Note: the PDK is modified. The flow below ran on ASAP7 with modified .lib files, in which the cells' delays, pin capacitances and power were randomly rescaled. The results are therefore not those of the original ASAP7. The other PDK files (.lef, .gds, wire RC) are unchanged.

## src/rtl/lock_ctrl.sv

```systemverilog
// Keypad lock sequencer: collects four-digit codes, unlocks on a secret match,
// counts failures into a timed alarm lockout, and reprograms the secret while open.
module lock_ctrl #(
  parameter logic [15:0] SECRET      = 16'h7310,
  parameter int          MAX_FAIL    = 3,
  parameter int          TIMEOUT_CYC = 32,
  parameter int          LOCKOUT_CYC = 16
) (
  input  logic       clk,
  input  logic       rst_n,
  input  logic [9:0] tenkey,
  input  logic       close,
  input  logic       set_mode,
  output logic       lock,
  output logic       alarm,
  output logic       entering,
  output logic [2:0] digit_cnt,
  output logic [1:0] fail_cnt
);

  typedef enum logic [2:0] {IDLE, ENTRY, UNLOCKED, PROGRAM, LOCKOUT} state_t;

  state_t      state;
  logic [9:0]  prev;
  // Only the three older digits need storing; the fourth arrives with the deciding press.
  logic [11:0] entry;
  logic [15:0] secret;
  logic [7:0]  timer;

  logic        press;
  logic [3:0]  digit;
  logic [15:0] entry_shift;
  logic        timeout;
  logic        lock_expired;
  logic [1:0]  fail_inc;

  always_comb begin
    digit = '0;
    for (int k = 0; k < 10; k++) begin
      if (tenkey[k]) digit = 4'(k);
    end
    press        = $onehot(tenkey) && (prev == '0);
    entry_shift  = {entry, digit};
    timeout      = (timer == 8'(TIMEOUT_CYC - 1));
    lock_expired = (timer == 8'(LOCKOUT_CYC - 1));
    fail_inc     = (fail_cnt == 2'(MAX_FAIL)) ? fail_cnt : fail_cnt + 2'd1;
  end

  always_ff @(posedge clk or negedge rst_n) begin
    if (!rst_n) begin
      state     <= IDLE;
      prev      <= '0;
      entry     <= '0;
      secret    <= SECRET;
      timer     <= '0;
      lock      <= 1'b1;
      alarm     <= 1'b0;
      entering  <= 1'b0;
      digit_cnt <= '0;
      fail_cnt  <= '0;
    end else begin
      prev <= tenkey;
      case (state)
        IDLE: begin
          if (press) begin
            state     <= ENTRY;
            entering  <= 1'b1;
            digit_cnt <= 3'd1;
            entry     <= {8'h00, digit};
            timer     <= '0;
          end
        end
        ENTRY: begin
          if (close || timeout) begin
            state     <= IDLE;
            entering  <= 1'b0;
            digit_cnt <= '0;
            timer     <= '0;
          end else if (press) begin
            timer <= '0;
            if (digit_cnt == 3'd3) begin
              entering  <= 1'b0;
              digit_cnt <= '0;
              if (entry_shift == secret) begin
                state    <= UNLOCKED;
                lock     <= 1'b0;
                fail_cnt <= '0;
              end else begin
                fail_cnt <= fail_inc;
                if (fail_inc == 2'(MAX_FAIL)) begin
                  state <= LOCKOUT;
                  alarm <= 1'b1;
                end else begin
                  state <= IDLE;
                end
              end
            end else begin
              digit_cnt <= digit_cnt + 3'd1;
              entry     <= entry_shift[11:0];
            end
          end else begin
            timer <= timer + 8'd1;
          end
        end
        UNLOCKED: begin
          if (close) begin
            state <= IDLE;
            lock  <= 1'b1;
          end else if (set_mode) begin
            state     <= PROGRAM;
            entering  <= 1'b1;
            digit_cnt <= '0;
            timer     <= '0;
          end
        end
        PROGRAM: begin
          if (close) begin
            state     <= IDLE;
            lock      <= 1'b1;
            entering  <= 1'b0;
            digit_cnt <= '0;
            timer     <= '0;
          end else if (timeout) begin
            state     <= UNLOCKED;
            entering  <= 1'b0;
            digit_cnt <= '0;
            timer     <= '0;
          end else if (press) begin
            timer <= '0;
            if (digit_cnt == 3'd3) begin
              secret    <= entry_shift;
              state     <= UNLOCKED;
              entering  <= 1'b0;
              digit_cnt <= '0;
            end else begin
              digit_cnt <= digit_cnt + 3'd1;
              entry     <= entry_shift[11:0];
            end
          end else begin
            timer <= timer + 8'd1;
          end
        end
        LOCKOUT: begin
          // Inputs are deliberately ignored here, including a press on the exit edge.
          if (lock_expired) begin
            state    <= IDLE;
            alarm    <= 1'b0;
            fail_cnt <= '0;
            timer    <= '0;
          end else begin
            timer <= timer + 8'd1;
          end
        end
        default: state <= IDLE;
      endcase
    end
  end

endmodule

```

## config.mk

```make
export PLATFORM = asap7
export DESIGN_NAME = lock_ctrl
export DESIGN_NICKNAME = d
export VERILOG_FILES = /design/src/rtl/lock_ctrl.sv
export SDC_FILE = /design/constraint.sdc
export NUM_CORES = 1
export LEC_CHECK = 0
export ABC_CLOCK_PERIOD_IN_PS = 400
export BUFFER_PORTS_ARGS = -buffer_cell BUFx2_ASAP7_75t_R
export CORE_MARGIN = 2
export CORE_UTILIZATION = 61
export CORNER = TC
export CTS_CLUSTER_DIAMETER = 50
export DETAILED_ROUTE_END_ITERATION = 10
export GPL_TIMING_DRIVEN = 0
export PLACE_DENSITY = 0.82
export REMOVE_ABC_BUFFERS = 1
export SYNTH_ARGS = -nofsm -noshare
export SYNTH_HDL_FRONTEND = slang
export SYNTH_SLANG_ARGS = --single-unit
export TC_NLDM_LIB_FILES = /design/modified/asap7sc7p5t_AO_RVT_TT_nldm_211120.lib /design/modified/asap7sc7p5t_INVBUF_RVT_TT_nldm_220122.lib /design/modified/asap7sc7p5t_OA_RVT_TT_nldm_211120.lib /design/modified/asap7sc7p5t_SIMPLE_RVT_TT_nldm_211120.lib /design/modified/asap7sc7p5t_SEQ_RVT_TT_nldm_220123.lib
```

## constraint.sdc

```tcl
# times in ps, capacitances in fF
create_clock -name clk -period 400 [get_ports clk]
set_input_delay 120 -clock clk [delete_from_list [all_inputs] [get_ports clk]]
set_output_delay 120 -clock clk [all_outputs]
set_load 1 [all_outputs]
```

## asap7_excerpts/config.mk

```make
# Some lines of asap7/config.mk
# A value set with ?= is a default, which the design's own settings replace.
export DONT_USE_CELLS          = *x1p*_ASAP7* *xp*_ASAP7*
export DONT_USE_CELLS          += SDF* ICG*
export MIN_ROUTING_LAYER       ?= M2
export MIN_CLK_ROUTING_LAYER   ?= M4
export MAX_ROUTING_LAYER       ?= M7
```

## asap7_excerpts/tech.lef

```lef
# Some lines of asap7/lef/asap7_tech_1x_201209.lef
LAYER M1
  TYPE ROUTING ;
  DIRECTION VERTICAL ;
  PITCH 0.036 ;
  WIDTH 0.018 ;
END M1
LAYER M2
  TYPE ROUTING ;
  DIRECTION HORIZONTAL ;
  WIDTH 0.018 ;
  PITCH 0.045 0.036 ;
END M2
LAYER M3
  TYPE ROUTING ;
  DIRECTION VERTICAL ;
  PITCH 0.036 ;
  WIDTH 0.018 ;
END M3
LAYER M4
  TYPE ROUTING ;
  DIRECTION HORIZONTAL ;
  PITCH 0.048 ;
  WIDTH 0.024 ;
END M4
LAYER M5
  TYPE ROUTING ;
  DIRECTION VERTICAL ;
  PITCH 0.048 ;
  WIDTH 0.024 ;
END M5
LAYER M6
  TYPE ROUTING ;
  DIRECTION HORIZONTAL ;
  PITCH 0.064 ;
  WIDTH 0.032 ;
END M6
LAYER M7
  TYPE ROUTING ;
  DIRECTION VERTICAL ;
  PITCH 0.064 ;
  WIDTH 0.032 ;
  TYPE ROUTING ;
  DIRECTION VERTICAL ;
END M7
# Some lines of asap7/lef/asap7sc7p5t_28_R_1x_220121a.lef
SITE asap7sc7p5t
  CLASS CORE ;
  SIZE 0.054 BY 0.270 ;
END asap7sc7p5t
```

## asap7_excerpts/setRC.tcl

```tcl
# Some lines of asap7/setRC.tcl
# kohm/um and fF/um, for estimates until the routed wires are extracted.
set_layer_rc -layer M2 -resistance 4.62311E-02 -capacitance 1.84542E-01
set_layer_rc -layer M3 -resistance 3.63251E-02 -capacitance 1.53955E-01
set_layer_rc -layer M4 -resistance 2.03083E-02 -capacitance 1.89434E-01
set_layer_rc -layer M5 -resistance 1.93005E-02 -capacitance 1.71593E-01
set_layer_rc -layer M6 -resistance 1.18619E-02 -capacitance 1.76146E-01
set_layer_rc -layer M7 -resistance 1.25311E-02 -capacitance 1.47030E-01
set_wire_rc -signal -resistance 3.23151E-02 -capacitance 1.73323E-01
set_wire_rc -clock -resistance 5.13971E-02 -capacitance 1.44549E-01
```

## asap7_excerpts/modified/cells.lib

```liberty
/* modified .lib (not the original values) */
/* Excerpt of the modified library that the flow read. Cells: for some kinds of gate, the type with
   the most total area after synthesis of run 1. Some cells of the worst setup path after synthesis
   of run 1 are included. Some of that path's arcs have their delay table, with only the index
   points near the path's slews and loads. Of an arc's conditions, only those that set its delay on
   the path are kept. Further tables are examples, with their first few index points only. All files
   have the units and conditions of the first. Other cells, attributes and tables are omitted. */
/* /design/modified/asap7sc7p5t_AO_RVT_TT_nldm_211120.lib (modified) */
library (asap7sc7p5t_AO_RVT_TT_nldm_211120) {
  delay_model : table_lookup;
  capacitive_load_unit (1,ff);
  leakage_power_unit : "1pW";
  time_unit : "1ps";
  voltage_unit : "1V";
  input_threshold_pct_fall : 50;
  input_threshold_pct_rise : 50;
  nom_voltage : 0.7;
  output_threshold_pct_fall : 50;
  output_threshold_pct_rise : 50;
  slew_lower_threshold_pct_fall : 10;
  slew_lower_threshold_pct_rise : 10;
  slew_upper_threshold_pct_fall : 90;
  slew_upper_threshold_pct_rise : 90;
  lu_table_template (delay_template_7x7_x1) {
    variable_1 : input_net_transition;
    variable_2 : total_output_net_capacitance;
  }
  cell (AOI21x1_ASAP7_75t_R) {
    area : 0.11664;
    leakage_power () {
      value : 205.674;
    }
    pin (Y) {
      direction : output;
      function : "(!A1 * !B) + (!A2 * !B)";
      max_capacitance : 23.04;
      timing () {
        related_pin : "A1";
        timing_sense : negative_unate;
        timing_type : combinational;
        cell_rise (delay_template_7x7_x1) {
          index_1 ("5, 10");
          index_2 ("0.36, 0.72, 1.44");
          values ( \
            "8.79967, 10.4453, 13.6074", \
            "10.1429, 11.7729, 14.9539" \
          );
        }
      }
    }
    pin (A1) {
      direction : input;
      capacitance : 1.42403;
    }
    pin (A2) {
      direction : input;
      capacitance : 1.23301;
    }
    pin (B) {
      direction : input;
      capacitance : 1.45199;
    }
  }
}
/* /design/modified/asap7sc7p5t_INVBUF_RVT_TT_nldm_220122.lib (modified) */
library (asap7sc7p5t_INVBUF_RVT_TT_nldm_211120) {
  lu_table_template (delay_template_7x7_x1) {
    variable_1 : input_net_transition;
    variable_2 : total_output_net_capacitance;
  }
  cell (BUFx2_ASAP7_75t_R) {
    area : 0.0729;
    leakage_power () {
      value : 208.732;
    }
    pin (Y) {
      direction : output;
      function : "A";
      max_capacitance : 92.16;
    }
    pin (A) {
      direction : input;
      capacitance : 0.486194;
    }
  }
  cell (BUFx6f_ASAP7_75t_R) {
    area : 0.1458;
    pin (Y) {
      direction : output;
      function : "A";
      max_capacitance : 184.32;
      timing () {
        related_pin : "A";
        timing_sense : positive_unate;
        timing_type : combinational;
        cell_fall (delay_template_7x7_x1) {
          index_1 ("5, 10, 20");
          index_2 ("5.76, 11.52, 23.04");
          values ( \
            "13.0351, 15.7422, 20.5742", \
            "14.3541, 17.0666, 21.9061", \
            "16.9048, 19.6176, 24.4456" \
          );
        }
      }
    }
    pin (A) {
      direction : input;
      capacitance : 1.09461;
    }
  }
  cell (INVx1_ASAP7_75t_R) {
    area : 0.04374;
    leakage_power () {
      value : 86.97;
    }
    pin (Y) {
      direction : output;
      function : "!A";
      max_capacitance : 46.08;
      timing () {
        related_pin : "A";
        timing_sense : negative_unate;
        timing_type : combinational;
        cell_rise (delay_template_7x7_x1) {
          index_1 ("5, 10, 20");
          index_2 ("0.72, 1.44");
          values ( \
            "4.90408, 6.98729", \
            "6.17655, 8.24729", \
            "8.23117, 10.8407" \
          );
        }
      }
    }
    pin (A) {
      direction : input;
      capacitance : 0.756312;
    }
  }
}
/* /design/modified/asap7sc7p5t_OA_RVT_TT_nldm_211120.lib (modified) */
library (asap7sc7p5t_OA_RVT_TT_nldm_211120) {
  lu_table_template (delay_template_7x7_x1) {
    variable_1 : input_net_transition;
    variable_2 : total_output_net_capacitance;
  }
  power_lut_template (power_template_7x7_x1) {
    variable_1 : input_transition_time;
    variable_2 : total_output_net_capacitance;
  }
  cell (OA21x2_ASAP7_75t_R) {
    area : 0.10206;
    leakage_power () {
      value : 177.822;
    }
    pin (Y) {
      direction : output;
      function : "(A1 * B) + (A2 * B)";
      max_capacitance : 92.16;
      internal_power () {
        related_pin : "B";
        when : "(!A1 * A2)";
        rise_power (power_template_7x7_x1) {
          index_1 ("5, 10");
          index_2 ("1.44, 2.88");
          values ( \
            "0.216256, 0.226707", \
            "0.211646, 0.221781" \
          );
        }
      }
    }
    pin (A1) {
      direction : input;
      capacitance : 0.52695;
    }
    pin (A2) {
      direction : input;
      capacitance : 0.555646;
    }
    pin (B) {
      direction : input;
      capacitance : 0.544021;
    }
  }
  cell (OA31x2_ASAP7_75t_R) {
    area : 0.2187;
    pin (Y) {
      direction : output;
      function : "(A1 * B1) + (A2 * B1) + (A3 * B1)";
      max_capacitance : 92.16;
      timing () {
        related_pin : "A3";
        timing_sense : positive_unate;
        timing_type : combinational;
        cell_rise (delay_template_7x7_x1) {
          index_1 ("10, 20");
          index_2 ("1.44, 2.88");
          values ( \
            "26.9464, 30.946", \
            "29.984, 33.9441" \
          );
        }
      }
    }
    pin (A1) {
      direction : input;
      capacitance : 0.837668;
    }
    pin (A2) {
      direction : input;
      capacitance : 0.842001;
    }
    pin (A3) {
      direction : input;
      capacitance : 1.01046;
    }
    pin (B1) {
      direction : input;
      capacitance : 0.47671;
    }
  }
}
/* /design/modified/asap7sc7p5t_SIMPLE_RVT_TT_nldm_211120.lib (modified) */
library (asap7sc7p5t_SIMPLE_RVT_TT_nldm_211120) {
  lu_table_template (delay_template_7x7_x1) {
    variable_1 : input_net_transition;
    variable_2 : total_output_net_capacitance;
  }
  power_lut_template (power_template_7x7_x1) {
    variable_1 : input_transition_time;
    variable_2 : total_output_net_capacitance;
  }
  cell (AND2x2_ASAP7_75t_R) {
    area : 0.08748;
    leakage_power () {
      value : 188.73;
    }
    pin (Y) {
      direction : output;
      function : "(A * B)";
      max_capacitance : 92.16;
    }
    pin (A) {
      direction : input;
      capacitance : 0.531659;
    }
    pin (B) {
      direction : input;
      capacitance : 0.578954;
    }
  }
  cell (AND5x1_ASAP7_75t_R) {
    area : 0.11664;
    pin (Y) {
      direction : output;
      function : "(A * B * C * D * E)";
      max_capacitance : 368.64;
      timing () {
        related_pin : "D";
        timing_sense : positive_unate;
        timing_type : combinational;
        cell_fall (delay_template_7x7_x1) {
          index_1 ("20, 40");
          index_2 ("5.76, 11.52");
          values ( \
            "43.2045, 61.6813", \
            "49.9184, 68.3987" \
          );
        }
      }
    }
    pin (A) {
      direction : input;
      capacitance : 0.566999;
    }
    pin (B) {
      direction : input;
      capacitance : 0.514428;
    }
    pin (C) {
      direction : input;
      capacitance : 0.513407;
    }
    pin (D) {
      direction : input;
      capacitance : 0.51499;
    }
    pin (E) {
      direction : input;
      capacitance : 0.555526;
    }
  }
  cell (NAND2x1_ASAP7_75t_R) {
    area : 0.08748;
    leakage_power () {
      value : 82.112;
    }
    pin (Y) {
      direction : output;
      function : "(!A) + (!B)";
      max_capacitance : 46.08;
      timing () {
        related_pin : "A";
        timing_sense : negative_unate;
        timing_type : combinational;
        cell_rise (delay_template_7x7_x1) {
          index_1 ("5, 10, 20");
          index_2 ("0.72, 1.44, 2.88");
          values ( \
            "6.01872, 7.73795, 11.0912", \
            "7.01365, 8.78932, 12.1314", \
            "9.13541, 10.8776, 14.2611" \
          );
        }
      }
    }
    pin (A) {
      direction : input;
      capacitance : 0.910968;
    }
    pin (B) {
      direction : input;
      capacitance : 0.911105;
    }
  }
  cell (NOR2x1_ASAP7_75t_R) {
    area : 0.08748;
    leakage_power () {
      value : 155.919;
    }
    pin (Y) {
      direction : output;
      function : "(!A * !B)";
      max_capacitance : 46.08;
      timing () {
        related_pin : "A";
        timing_sense : negative_unate;
        timing_type : combinational;
        cell_rise (delay_template_7x7_x1) {
          index_1 ("5, 10, 20");
          index_2 ("0.72, 1.44, 2.88");
          values ( \
            "8.35653, 10.8827, 15.8593", \
            "9.71036, 12.2565, 17.2589", \
            "11.8598, 14.693, 19.7223" \
          );
        }
      }
    }
    pin (A) {
      direction : input;
      capacitance : 1.22166;
    }
    pin (B) {
      direction : input;
      capacitance : 1.24096;
    }
  }
  cell (OR3x1_ASAP7_75t_R) {
    area : 0.08748;
    leakage_power () {
      value : 123.483;
    }
    pin (Y) {
      direction : output;
      function : "(A) + (B) + (C)";
      max_capacitance : 46.08;
    }
    pin (A) {
      direction : input;
      capacitance : 0.63883;
    }
    pin (B) {
      direction : input;
      capacitance : 0.597307;
    }
    pin (C) {
      direction : input;
      capacitance : 0.597616;
    }
  }
  cell (OR4x2_ASAP7_75t_R) {
    area : 0.11664;
    pin (Y) {
      direction : output;
      function : "(A) + (B) + (C) + (D)";
      max_capacitance : 92.16;
      timing () {
        related_pin : "B";
        timing_sense : positive_unate;
        timing_type : combinational;
        cell_fall (delay_template_7x7_x1) {
          index_1 ("5, 10, 20");
          index_2 ("1.44, 2.88");
          values ( \
            "29.7449, 32.9981", \
            "30.4827, 33.732", \
            "31.9622, 35.2117" \
          );
        }
      }
    }
    pin (A) {
      direction : input;
      capacitance : 0.641792;
    }
    pin (B) {
      direction : input;
      capacitance : 0.595703;
    }
    pin (C) {
      direction : input;
      capacitance : 0.59219;
    }
    pin (D) {
      direction : input;
      capacitance : 0.610997;
    }
  }
  cell (TIEHIx1_ASAP7_75t_R) {
    area : 0.04374;
    leakage_power () {
      value : 1.28894;
    }
    pin (H) {
      direction : output;
      function : "1";
    }
  }
  cell (XOR2x2_ASAP7_75t_R) {
    area : 0.16038;
    leakage_power () {
      value : 256.046;
    }
    pin (Y) {
      direction : output;
      function : "(A * !B) + (!A * B)";
      max_capacitance : 92.16;
      timing () {
        related_pin : "A";
        timing_sense : positive_unate;
        timing_type : combinational;
        when : "!B";
        cell_fall (delay_template_7x7_x1) {
          index_1 ("5, 10, 20");
          index_2 ("1.44, 2.88, 5.76");
          values ( \
            "20.4172, 23.2474, 27.8563", \
            "21.4998, 24.3264, 28.9363", \
            "23.9951, 26.813, 31.4239" \
          );
        }
      }
      internal_power () {
        related_pin : "B";
        when : "!A";
        rise_power (power_template_7x7_x1) {
          index_1 ("5, 10, 20");
          index_2 ("1.44, 2.88");
          values ( \
            "0.190137, 0.196083", \
            "0.187446, 0.19372", \
            "0.184769, 0.190356" \
          );
        }
      }
    }
    pin (A) {
      direction : input;
      capacitance : 1.18788;
    }
    pin (B) {
      direction : input;
      capacitance : 1.25392;
    }
  }
}
/* /design/modified/asap7sc7p5t_SEQ_RVT_TT_nldm_220123.lib (modified) */
library (asap7sc7p5t_SEQ_RVT_TT_nldm_220123) {
  lu_table_template (delay_template_7x7) {
    variable_1 : input_net_transition;
    variable_2 : total_output_net_capacitance;
  }
  power_lut_template (passive_power_template_7x1) {
    variable_1 : input_transition_time;
  }
  cell (DFFASRHQNx1_ASAP7_75t_R) {
    area : 0.37908;
    leakage_power () {
      value : 326.067;
    }
    pin (QN) {
      direction : output;
      function : "IQN";
      max_capacitance : 46.08;
      timing () {
        related_pin : "CLK";
        timing_sense : non_unate;
        timing_type : rising_edge;
        cell_rise (delay_template_7x7) {
          index_1 ("5, 10");
          index_2 ("0.72, 1.44, 2.88");
          values ( \
            "32.823, 36.1425, 41.601", \
            "33.9268, 37.2452, 42.7075" \
          );
        }
      }
    }
    pin (CLK) {
      direction : input;
      capacitance : 0.509189;
      internal_power () {
        when : "(!D * !RESETN * !SETN * !QN)";
        rise_power (passive_power_template_7x1) {
          index_1 ("5, 10");
          values ( \
            "0.259004, 0.256185" \
          );
        }
      }
    }
    pin (D) {
      direction : input;
      capacitance : 0.617847;
    }
    pin (RESETN) {
      direction : input;
      capacitance : 0.813769;
    }
    pin (SETN) {
      direction : input;
      capacitance : 1.1874;
    }
    ff (IQN,IQNN) {
      clear : "!SETN";
      clocked_on : "CLK";
      next_state : "!D";
      preset : "!RESETN";
    }
  }
}
```

Results with the modified .lib:
# The excerpt's cells in the synthesized netlist of run 1

Cells by type:

| cell type                     | count | total area (µm²) |
|---|---|---|
| DFFASRHQNx1                   | 57    | 21.608 |
| XOR2x2                        | 16    | 2.566 |
| OA21x2                        | 20    | 2.041 |
| AND2x2                        | 23    | 2.012 |
| AOI21x1                       | 13    | 1.516 |
| INVx1                         | 32    | 1.400 |
| NAND2x1                       | 16    | 1.400 |
| NOR2x1                        | 15    | 1.312 |
| BUFx2                         | 14    | 1.021 |
| BUFx6f                        | 6     | 0.875 |
| OR3x1                         | 10    | 0.875 |
| AND5x1                        | 2     | 0.233 |
| OA31x2                        | 1     | 0.219 |
| OR4x2                         | 1     | 0.117 |
| TIEHIx1                       | 1     | 0.044 |
| types not in the excerpt (24) | 110   | 12.932 |
| total                         | 337   | 50.170 |

# Cell delays on the worst setup path before layout of run 1

No wires, ideal clock.

Path kind: input to register
Arrival at the input port: 120.0 ps

Arc by arc:

| cell type | pins    | edge in and out | input transition (ps) | fanout | load capacitance (fF) | arc delay (ps) |
|---|---|---|---|---|---|---|
| BUFx6f    | A -> Y  | fall -> fall    | 0.0                   | 7      | 6.39                  | 12.0 |
| XOR2x2    | A -> Y  | fall -> fall    | 8.6                   | 3      | 4.58                  | 26.7 |
| XNOR2x1   | B -> Y  | fall -> fall    | 17.3                  | 5      | 3.50                  | 23.7 |
| AND5x1    | D -> Y  | fall -> fall    | 22.2                  | 2      | 2.05                  | 32.0 |
| OR4x2     | B -> Y  | fall -> fall    | 17.6                  | 3      | 2.14                  | 33.2 |
| BUFx6f    | A -> Y  | fall -> fall    | 13.7                  | 10     | 6.98                  | 15.9 |
| OAI21x1   | A1 -> Y | fall -> rise    | 9.1                   | 8      | 4.65                  | 27.5 |
| AND2x2    | B -> Y  | rise -> rise    | 47.9                  | 2      | 1.73                  | 30.6 |
| OA31x2    | A3 -> Y | rise -> rise    | 13.9                  | 1      | 0.62                  | 25.8 |

Arrival: 347.6 ps
Data required time: 387.6 ps
Setup slack: 40.0 ps

Results with the modified .lib:
==> flow_summary.toml, run 1 <==
[run_status]
status = "completed"

[logic_synthesis]
synth_warnings = 1
yosysUniqueCellTypes = 39
async_reset_ff_share_pct = 100
synth_top_area_share_pct = 43.1
synth.ff_latch_count = 57
synth_xor_area_share_pct = 7.38
syn_inst = 337
synth.yosys.seq_area_share_pct = 43.1
synth_compound_area_share_pct = 23.4
synth_simple_gate_area_share_pct = 18.5
ys.flop_type = "DFFASRHQNx1"
synth_fa_ha_area_share_pct = 0
synth.area.top_cells = "DFFASRHQNx1 43%, XOR2x2 5.1%, OA21x2 4.1%"
synth_comb_area_leader = "compound AO/OA/AOI/OAI gates"
syn_area_sq_um = 50.2
yosys.area.top_type = "DFFASRHQNx1"
synth.avg_cell_area_sq_um = 0.149

[flow_run]
max_cap_viol_count = 0

[final_layout]
diodes = 0
drive_gt1_share_pct = 31.2
finish.utilization_pct = 71.2
nNetsFinal = 416
fin_cells = 471
fillers = 391
area_growth_pct = 9.94
layout_common_cells = "57 x DFFASRHQNx1, 57 x TIEHIx1, 32 x INVx1, 30 x BUFx2, 23 x AND2x2"

[timing]
fin_crit_sh_pct = 94.5
worst_pin_slew_ps = 241
slew_headroom_pct = 24.6
min_period_ps = 378
finalHoldViolations = 0
slew_violations = 0
max_freq_ghz = 2.65
grt_setup_unrepaired = "no"
final-setup-viol-count = 0
clock_skew_ps = 5.14
layout_setup_ws_ps = 22.1

[clock_tree]
root_buffer = "BUFx2"
cts_tree = "built"
htree_levels = 3
clkSlewWorstSetupHoldPaths_ps = 24
numCtsBuffers = 9
clock_latency_ps = 44
clockBufferDepth = 2
numClockSinks = 57

[route]
avgViaCountPerCell = 7.08
routedWlPerCell_um = 1.80
ant_nets = 0
first_iter_violations = 105
routed_wl_um = 846
via_count = 3337
first_pass_iters = 4
dr_wl_m3_um = 447
wl_m4_um = 78
drc = 0
wl_m2_um = 303

[setup_path]
r2r_end = "entry[4]$_DFFE_PN0P_"
startpoint_type = "input port"
worstPathRequired_ps = 426
worst-path-max-fanout = 17
path_class = "in2reg"
r2r_setup_slack_ps = 84
reg2reg_depth = 7
endpoint_kind = "register"
arrival_ps = 404
rr_startpoint = "timer[1]$_DFFE_PN0P_"

[grt]
grt_pass1_vias = 3069
grt_usage_pct = 6.42
grt_start_max_net_pins = 58
grt_overflow = 0
grt_pass1_wl_mm = 1.41

[floorplanning]
die_h_um = 13.1
coreArea_sq_um = 77.4
row_count = 32
die_w_um = 13.1
io_pins = 22
initial_utilization_pct = 64.8
dieArea_sq_um = 171

[worst_hold_path]
min_to = "digit_cnt[2]$_DFFE_PN0P_"
min_from = "digit_cnt[2]$_DFFE_PN0P_"
min_path_cells = 1
hold_path_class = "reg2reg"

[power_and_ir_drop]
leakage_nw = 55.6
ir_drop_mv = 1.45
power.density_nw_per_um2 = 5500

[placed_design]
io_buffer_count = 21
post-dp-hpwl_um = 632
gp_congestion = 0.544
placed_cells = 455
place_ws_ps = -43.2
[flip-flops by register name, indices dropped and copies added, names as in the netlist]
name	flops
entering	1
state	3
entry	12
lock	1
fail_cnt	2
alarm	1
timer	8
secret	16
prev	10
digit_cnt	3
[how the worst max path moves through the flow]
stage	from	endpoint	slack, ps	depth (start not counted)
after floorplan	tenkey[8]	secret[10]$_DFFE_PN0P_	12	7
after global placement	tenkey[5]	secret[9]$_DFFE_PN1P_	-38	8
after detailed placement	tenkey[5]	secret[13]$_DFFE_PN1P_	-43	8
after CTS	tenkey[5]	entry[5]$_DFFE_PN0P_	23	8
after global routing	tenkey[5]	entry[5]$_DFFE_PN0P_	18	8
final	tenkey[5]	entry[4]$_DFFE_PN0P_	22	8
[synthesized netlist by cell type, types with 2 or more instances]
cell type / n
AND2x2: 23
AND3x1: 9
AND4x1: 6
AND5x1: 2
AO21x1: 17
AO221x1: 2
AO22x1: 2
AO32x1: 7
AOI21x1: 13
AOI22x1: 4
BUFx2: 14
BUFx4f: 2
BUFx6f: 6
DFFASRHQNx1: 57
INVx1: 32
NAND2x1: 16
NOR2x1: 15
OA211x2: 12
OA21x2: 20
OAI21x1: 12
OAI22x1: 8
OR2x2: 5
OR3x1: 10
OR4x1: 7
OR5x1: 2
XNOR2x2: 6
XOR2x2: 16
[per-layer routing]
metal / part of all wire [%] / track usage (%) / vias to the layer above
M1: - / - / 1240
M2: 36 / 13.7 / 1896
M3: 53 / 13.2 / 180
M4: 9.2 / 2.32 / 21
M5: 1.9 / 2.01 / 0
M6: 0 / 0 / 0
M7: 0 / 0 / -
[timing repair]
action	in CTS	in global routing
hold buffers	0	0
resized for setup	1	0
setup buffers	0	0
setup endpoints to repair	3	0
[through the flow]
step	TNS (ps)	total power [mW]	cell area (sq um)	hold WS, ps
2_1_floorplan	0	0.156	50.2	38.8
3_3_place_gp	-572	0.168	53.6	40.2
3_5_place_dp	-627	0.169	53.6	40.5
4_1_cts	0	0.303	55.2	39.8
5_1_grt	0	0.312	55.2	41.5
6_report	0	0.303	55.2	39.9
[cell families after synthesis]
group / Yosys count
AO/OA/AOI/OAI: 101
AND/OR/NAND/NOR: 100
flip-flops: 57
buffers and inverters: 55
XOR/XNOR: 23
other: 1
[final cells by class]
| cell class | instances | area (sq um) | area share, % |
|---|---|---|---|
| Clock inverter | 4 | 0.292 | 0.529 |
| Inverter | 32 | 1.40 | 2.54 |
| Timing Repair Buffer | 21 | 1.53 | 2.78 |
| Tie cell | 57 | 2.49 | 4.52 |
| Sequential cell | 57 | 21.6 | 39.2 |
| Multi-Input combinational cell | 224 | 24.7 | 44.9 |
| Tap cell | 64 | 1.87 | 3.38 |
| Clock buffer | 12 | 1.22 | 2.22 |
[worst max-delay path, stage by stage]
cell	delay (ps)
BUFx2	21
XOR2x2	37
XNOR2x1	25
AND5x1	51
OR4x2	27
OA211x2	73
NAND2x2	22
OAI22x1	20
[power breakdown]
group / switching [mW] / leakage, nW / internal (mW)
logic: 0.0251 / 41.2 / 0.0143
clock network: 0.0699 / 2.74 / 0.0680
registers: 0.00191 / 11.6 / 0.124
total: 0.0969 / 55.6 / 0.206
(Power assumes the default switching activity.)
==> inputs of run 2 (changes only) <==
--- a/config.mk
+++ b/config.mk
@@ -5,15 +5,15 @@
 export SDC_FILE = /design/constraint.sdc
 export NUM_CORES = 1
 export LEC_CHECK = 0
-export ABC_CLOCK_PERIOD_IN_PS = 400
+export ABC_CLOCK_PERIOD_IN_PS = 320
 export BUFFER_PORTS_ARGS = -buffer_cell BUFx2_ASAP7_75t_R
 export CORE_MARGIN = 2
-export CORE_UTILIZATION = 61
+export CORE_UTILIZATION = 55
 export CORNER = TC
 export CTS_CLUSTER_DIAMETER = 50
 export DETAILED_ROUTE_END_ITERATION = 10
 export GPL_TIMING_DRIVEN = 0
-export PLACE_DENSITY = 0.82
+export PLACE_DENSITY = 0.78
 export REMOVE_ABC_BUFFERS = 1
 export SYNTH_ARGS = -nofsm -noshare
 export SYNTH_HDL_FRONTEND = slang
==> constraint.sdc (replaced) <==
# times in ps, capacitances in fF
create_clock -name clk -period 320 [get_ports clk]
set_input_delay 96 -clock clk [delete_from_list [all_inputs] [get_ports clk]]
set_output_delay 96 -clock clk [all_outputs]
set_load 1 [all_outputs]
Results with the modified .lib:
==> flow_summary.toml, run 2 (same netlist as run 1, synthesis figures left out) <==
[timing]
final-setup-viol-count = 1
grt_setup_unrepaired = "no"
slew_headroom_pct = 24.6
slew_violations = 0
layout_setup_ws_ps = -0.734
finalHoldViolations = 0
worst_pin_slew_ps = 241
max_freq_ghz = 3.12
min_period_ps = 321
fin_crit_sh_pct = 100
clock_skew_ps = 4.06

[route]
wl_m4_um = 77
avgViaCountPerCell = 6.80
via_count = 3318
routed_wl_um = 861
wl_m2_um = 317
top_layer_used = "M5"
routedWlPerCell_um = 1.76
first_pass_iters = 3
drc = 0
ant_nets = 0
dr_wl_m3_um = 441
first_iter_violations = 125

[final_layout]
fin_area_sq_um = 57.5
top_register = "secret"
area_growth_pct = 14.5
finish.utilization_pct = 66.2
drive_gt1_share_pct = 33.3
largest_reg_flops = 16
layout_common_cells = "57 x DFFASRHQNx1, 57 x TIEHIx1, 32 x INVx1, 30 x BUFx2, 23 x AND2x2"
fillers = 438
diodes = 0
largest_registers = "secret: 16 flops, entry: 12 flops, prev: 10 flops"
nNetsFinal = 429

[power_and_ir_drop]
leakage_nw = 62.7
ir_drop_mv = 2.49
power.density_nw_per_um2 = 7510
power.total_uw = 431

[placed_design]
gp_congestion = 0.565
placed_cell_area_sq_um = 53.7
io_buffer_count = 21
post-dp-hpwl_um = 616

[floorplanning]
initial_utilization_pct = 57.8
dieArea_sq_um = 184
row_count = 34
die_h_um = 13.6
die_w_um = 13.6
coreArea_sq_um = 86.8
io_pins = 22

[clock_tree]
htree_levels = 3
cts_tree = "built"
numCtsBuffers = 9
root_buffer = "BUFx2"
numClockSinks = 57
clock_latency_ps = 43
clockBufferDepth = 2
clkSlewWorstSetupHoldPaths_ps = 23

[setup_path]
worstPathRequired_ps = 348
path_class = "in2reg"
slowest_delay_ps = 42
reg2reg_depth = 8
r2r_end = "entry[3]$_DFFE_PN0P_"
crit_path_top_delay_cell = "OR4x2"
critPathLaunch = "tenkey[5]"
path_cells = "BUFx2 -> XOR2x2 -> XNOR2x1 -> AND5x1 -> OR4x2 -> BUFx3 -> AO21x2 -> OAI21x1 -> AO22x1"
r2r_setup_slack_ps = 27
worst-path-max-fanout = 9
rr_startpoint = "timer[1]$_DFFE_PN0P_"
arrival_ps = 349
endpoint_kind = "register"
startpoint_type = "input port"

[grt]
grt_overflow = 0
grt_pass1_vias = 3113
grt_usage_pct = 5.98
grt_start_max_net_pins = 58
grt_pass1_wl_mm = 1.44

[run_status]
violations = "setup timing"
status = "finished, violations left"

[worst_hold_path]
min_to = "digit_cnt[2]$_DFFE_PN0P_"
hold_path_class = "reg2reg"
min_from = "digit_cnt[2]$_DFFE_PN0P_"
min_path_cells = 1

[flow_run]
max_cap_viol_count = 0
[run 2: cell types whose count changed in the layout (fill, tap and decap cells not counted)]
cell / change
INVx2: -1
BUFx6f: +7
AO211x2: +1
BUFx3: +5
BUFx16f: +2
INVx4: -1
[run 2: metal layers]
layer | track usage [%] | vias to the layer above
M6 | 0 | 0
M4 | 2.25 | 25
M1 | - | 1270
M7 | 0 | -
M5 | 2.01 | 0
M2 | 12.9 | 1849
M3 | 12.1 | 174
[run 2: layout make-up]
type / count / area [sq um] / share of cell area (%)
clock buffer: 14 / 1.87 / 3.25
clock inverter: 2 / 0.146 / 0.254
inverter: 32 / 1.40 / 2.44
multi-input combinational: 225 / 25.0 / 43.5
sequential: 57 / 21.6 / 37.6
tap: 68 / 1.98 / 3.45
tie: 57 / 2.49 / 4.34
timing repair buffer: 33 / 2.99 / 5.20
[run 2: power by group]
part	total, mW	switching (mW)	internal, mW	leakage, nW
logic	0.0521	0.0320	0.0201	47.0
clock network	0.222	0.0868	0.135	4.04
registers	0.157	0.00239	0.155	11.6
total	0.431	0.121	0.310	62.7
[run 2: how the worst max path moves through the flow]
stage | cells after the start | endpoint
after floorplan | 7 | secret[10]$_DFFE_PN0P_
after global placement | 8 | secret[6]$_DFFE_PN0P_
after detailed placement | 8 | secret[12]$_DFFE_PN1P_
after CTS | 8 | timer[1]$_DFFE_PN0P_
after global routing | 9 | secret[12]$_DFFE_PN1P_
final | 9 | digit_cnt[0]$_DFFE_PN0P_
[run 2: timing repair]
action,in CTS,in global routing
hold buffers,0,0
endpoints found under the setup margin,29,4
gates cloned,1,0
pin swaps,3,1
setup buffers,11,1
gates resized for setup,1,0
[run 2: per-stage QoR]
step | std cells | TNS, ps | setup slack, ps | hold slack, ps
finish | 488 | -0.734 | -0.734 | 39.7
global route | 488 | 0 | 0.0562 | 41.9
CTS | 487 | 0 | 0.700 | 40.1
detailed placement | 459 | -2810 | -97.5 | 40.8
global placement | 459 | -2717 | -94.1 | 40.1
floorplan | 370 | -823 | -43.6 | 38.8
[run 2: worst max-delay path: cells and delay by family]
| family | cells | cell delay [ps] |
|---|---|---|
| AOI/OAI and AO/OA | 3 | 77 |
| and+or+nand+nor | 2 | 76 |
| xor gates and xnor gates | 2 | 56 |
| buffers and inverters | 2 | 39 |
==> inputs of run 3 (changes only) <==
--- a/config.mk
+++ b/config.mk
@@ -14,7 +14,6 @@
 export DETAILED_ROUTE_END_ITERATION = 10
 export GPL_TIMING_DRIVEN = 0
 export PLACE_DENSITY = 0.78
-export REMOVE_ABC_BUFFERS = 1
 export SYNTH_ARGS = -nofsm -noshare
 export SYNTH_HDL_FRONTEND = slang
 export SYNTH_SLANG_ARGS = --single-unit
Results with the modified .lib:
==> flow_summary.toml, run 3 (same netlist as run 1, synthesis figures left out) <==
[clock_tree]
htree_levels = 3
numClockSinks = 57
cts_tree = "built"
root_buffer = "BUFx2"
clkSlewWorstSetupHoldPaths_ps = 27
numCtsBuffers = 9
clockBufferDepth = 2
clock_latency_ps = 45
holdBufCountCts = 0

[timing]
max_freq_ghz = 3.14
slew_headroom_pct = 33.7
slew_violations = 0
final-setup-viol-count = 0
grt_setup_unrepaired = "no"
fin_crit_sh_pct = 99.6
worst_pin_slew_ps = 212
layout_setup_ws_ps = 1.24
clock_skew_ps = 5.03
finalHoldViolations = 0
min_period_ps = 319

[route]
ant_nets = 0
drc = 0
wl_m4_um = 83
via_count = 3381
routed_wl_um = 858
top_layer_used = "M5"
first_pass_iters = 4
routedWlPerCell_um = 1.71
first_iter_violations = 132
dr_wl_m3_um = 445
avgViaCountPerCell = 6.74
wl_m2_um = 311

[power_and_ir_drop]
ir_drop_mv = 1.86
leakage_nw = 64.7
power.density_nw_per_um2 = 6080

[final_layout]
finish.utilization_pct = 67.3
area_growth_pct = 16.4
top_register = "secret"
fin_area_sq_um = 58.4
layout_common_cells = "57 x DFFASRHQNx1, 57 x TIEHIx1, 42 x BUFx2, 32 x INVx1, 23 x AND2x2"
diodes = 0
nNetsFinal = 443
drive_gt1_share_pct = 35.9
largest_reg_flops = 16
fillers = 461
largest_registers = "secret: 16 flops, entry: 12 flops, prev: 10 flops"

[placed_design]
placed_cell_area_sq_um = 56.6
io_buffer_count = 21
post-dp-hpwl_um = 640
gp_congestion = 0.530
place_ws_ps = -44.8

[floorplanning]
coreArea_sq_um = 86.8
initial_utilization_pct = 57.8
die_h_um = 13.6
die_w_um = 13.6
io_pins = 22
dieArea_sq_um = 184
row_count = 34

[setup_path]
worst-path-max-fanout = 10
path_buf_inv = 4
r2r_setup_slack_ps = 30
r2r_end = "entry[3]$_DFFE_PN0P_"
path_common_cell = "OA211x2"
path_cells = "BUFx2 -> BUFx12f -> XNOR2x2 -> XOR2x2 -> AND5x2 -> OR4x2 -> BUFx6f -> OA211x2 -> NOR2x1 -> OA211x2 -> BUFx3"
arrival_ps = 350
path_delay_family = "simple AND/OR/NAND/NOR gates"
worstPathRequired_ps = 351
reg2reg_depth = 8
startpoint_type = "input port"
path_class = "in2reg"
rr_startpoint = "timer[1]$_DFFE_PN0P_"
endpoint_kind = "register"
slowest_delay_ps = 37
crit_path_top_delay_cell = "OA211x2"

[run_status]
status = "completed"

[grt]
grt_pass1_wl_mm = 1.45
grt_usage_pct = 5.97
grt_start_max_net_pins = 58
grt_pass1_vias = 3144
grt_overflow = 0

[worst_hold_path]
hold_path_class = "reg2reg"
min_to = "digit_cnt[2]$_DFFE_PN0P_"
min_path_cells = 1
min_from = "digit_cnt[2]$_DFFE_PN0P_"

[flow_run]
max_cap_viol_count = 0
-- run 3: cell count changes in the layout (fill, tap and decap cells not counted), sizes merged --
cell   previous run  this run
AO211             2         1
BUF              47        57
INV              34        39
-- run 3: cell type report --
cell class                      instances  area, sq um  area share [%]
Sequential cell                        57         21.6            37.0
Tap cell                               68         1.98            3.39
Timing Repair Buffer                   25         1.94            3.32
Tie cell                               57         2.49            4.27
Buffer                                 23         2.71            4.64
Clock buffer                            9        0.656            1.12
Inverter                               32         1.40            2.40
Clock inverter                          7        0.539           0.923
Multi-Input combinational cell        224         25.1            42.9
-- run 3: stage by stage --
stage / setup TNS [ps] / hold WS (ps) / power [mW] / std cells
2_1_floorplan: -328 / 38.8 / 0.203 / 393
3_3_place_gp: -1510 / 40.2 / 0.217 / 482
3_5_place_dp: -1580 / 40.5 / 0.218 / 482
4_1_cts: 0 / 39.6 / 0.355 / 500
5_1_grt: 0 / 40.4 / 0.368 / 502
6_report: 0 / 39.4 / 0.355 / 502
-- run 3: how the worst max path moves through the flow --
stage / start / to / cells after the start
6_report: tenkey[8] / state[0]$_DFFE_PN0P_ / 11
5_1_grt: tenkey[8] / timer[1]$_DFFE_PN0P_ / 10
4_1_cts: tenkey[5] / secret[10]$_DFFE_PN0P_ / 10
3_5_place_dp: tenkey[8] / timer[1]$_DFFE_PN0P_ / 10
3_3_place_gp: tenkey[8] / timer[1]$_DFFE_PN0P_ / 10
2_1_floorplan: tenkey[8] / timer[1]$_DFFE_PN0P_ / 9
-- run 3: repair_timing --
item,in CTS,in global routing
gates resized for setup,0,2
pin swaps,1,1
setup buffers,2,2
setup endpoints to repair,1,8
-- run 3: metal layers --
| layer | vias to the layer above | track usage (%) |
|---|---|---|
| M4 | 20 | 2.10 |
| M2 | 1897 | 12.9 |
| M5 | 0 | 1.79 |
| M7 | - | 0 |
| M3 | 169 | 12.3 |
| M1 | 1295 | - |
| M6 | 0 | 0 |
-- run 3: power by group --
| part | internal [mW] | switching, mW | total (mW) | leakage [nW] |
|---|---|---|---|---|
| Sequential | 0.155 | 0.00225 | 0.157 | 11.6 |
| Clock | 0.0471 | 0.0939 | 0.141 | 1.94 |
| Combinational | 0.0243 | 0.0330 | 0.0573 | 51.1 |
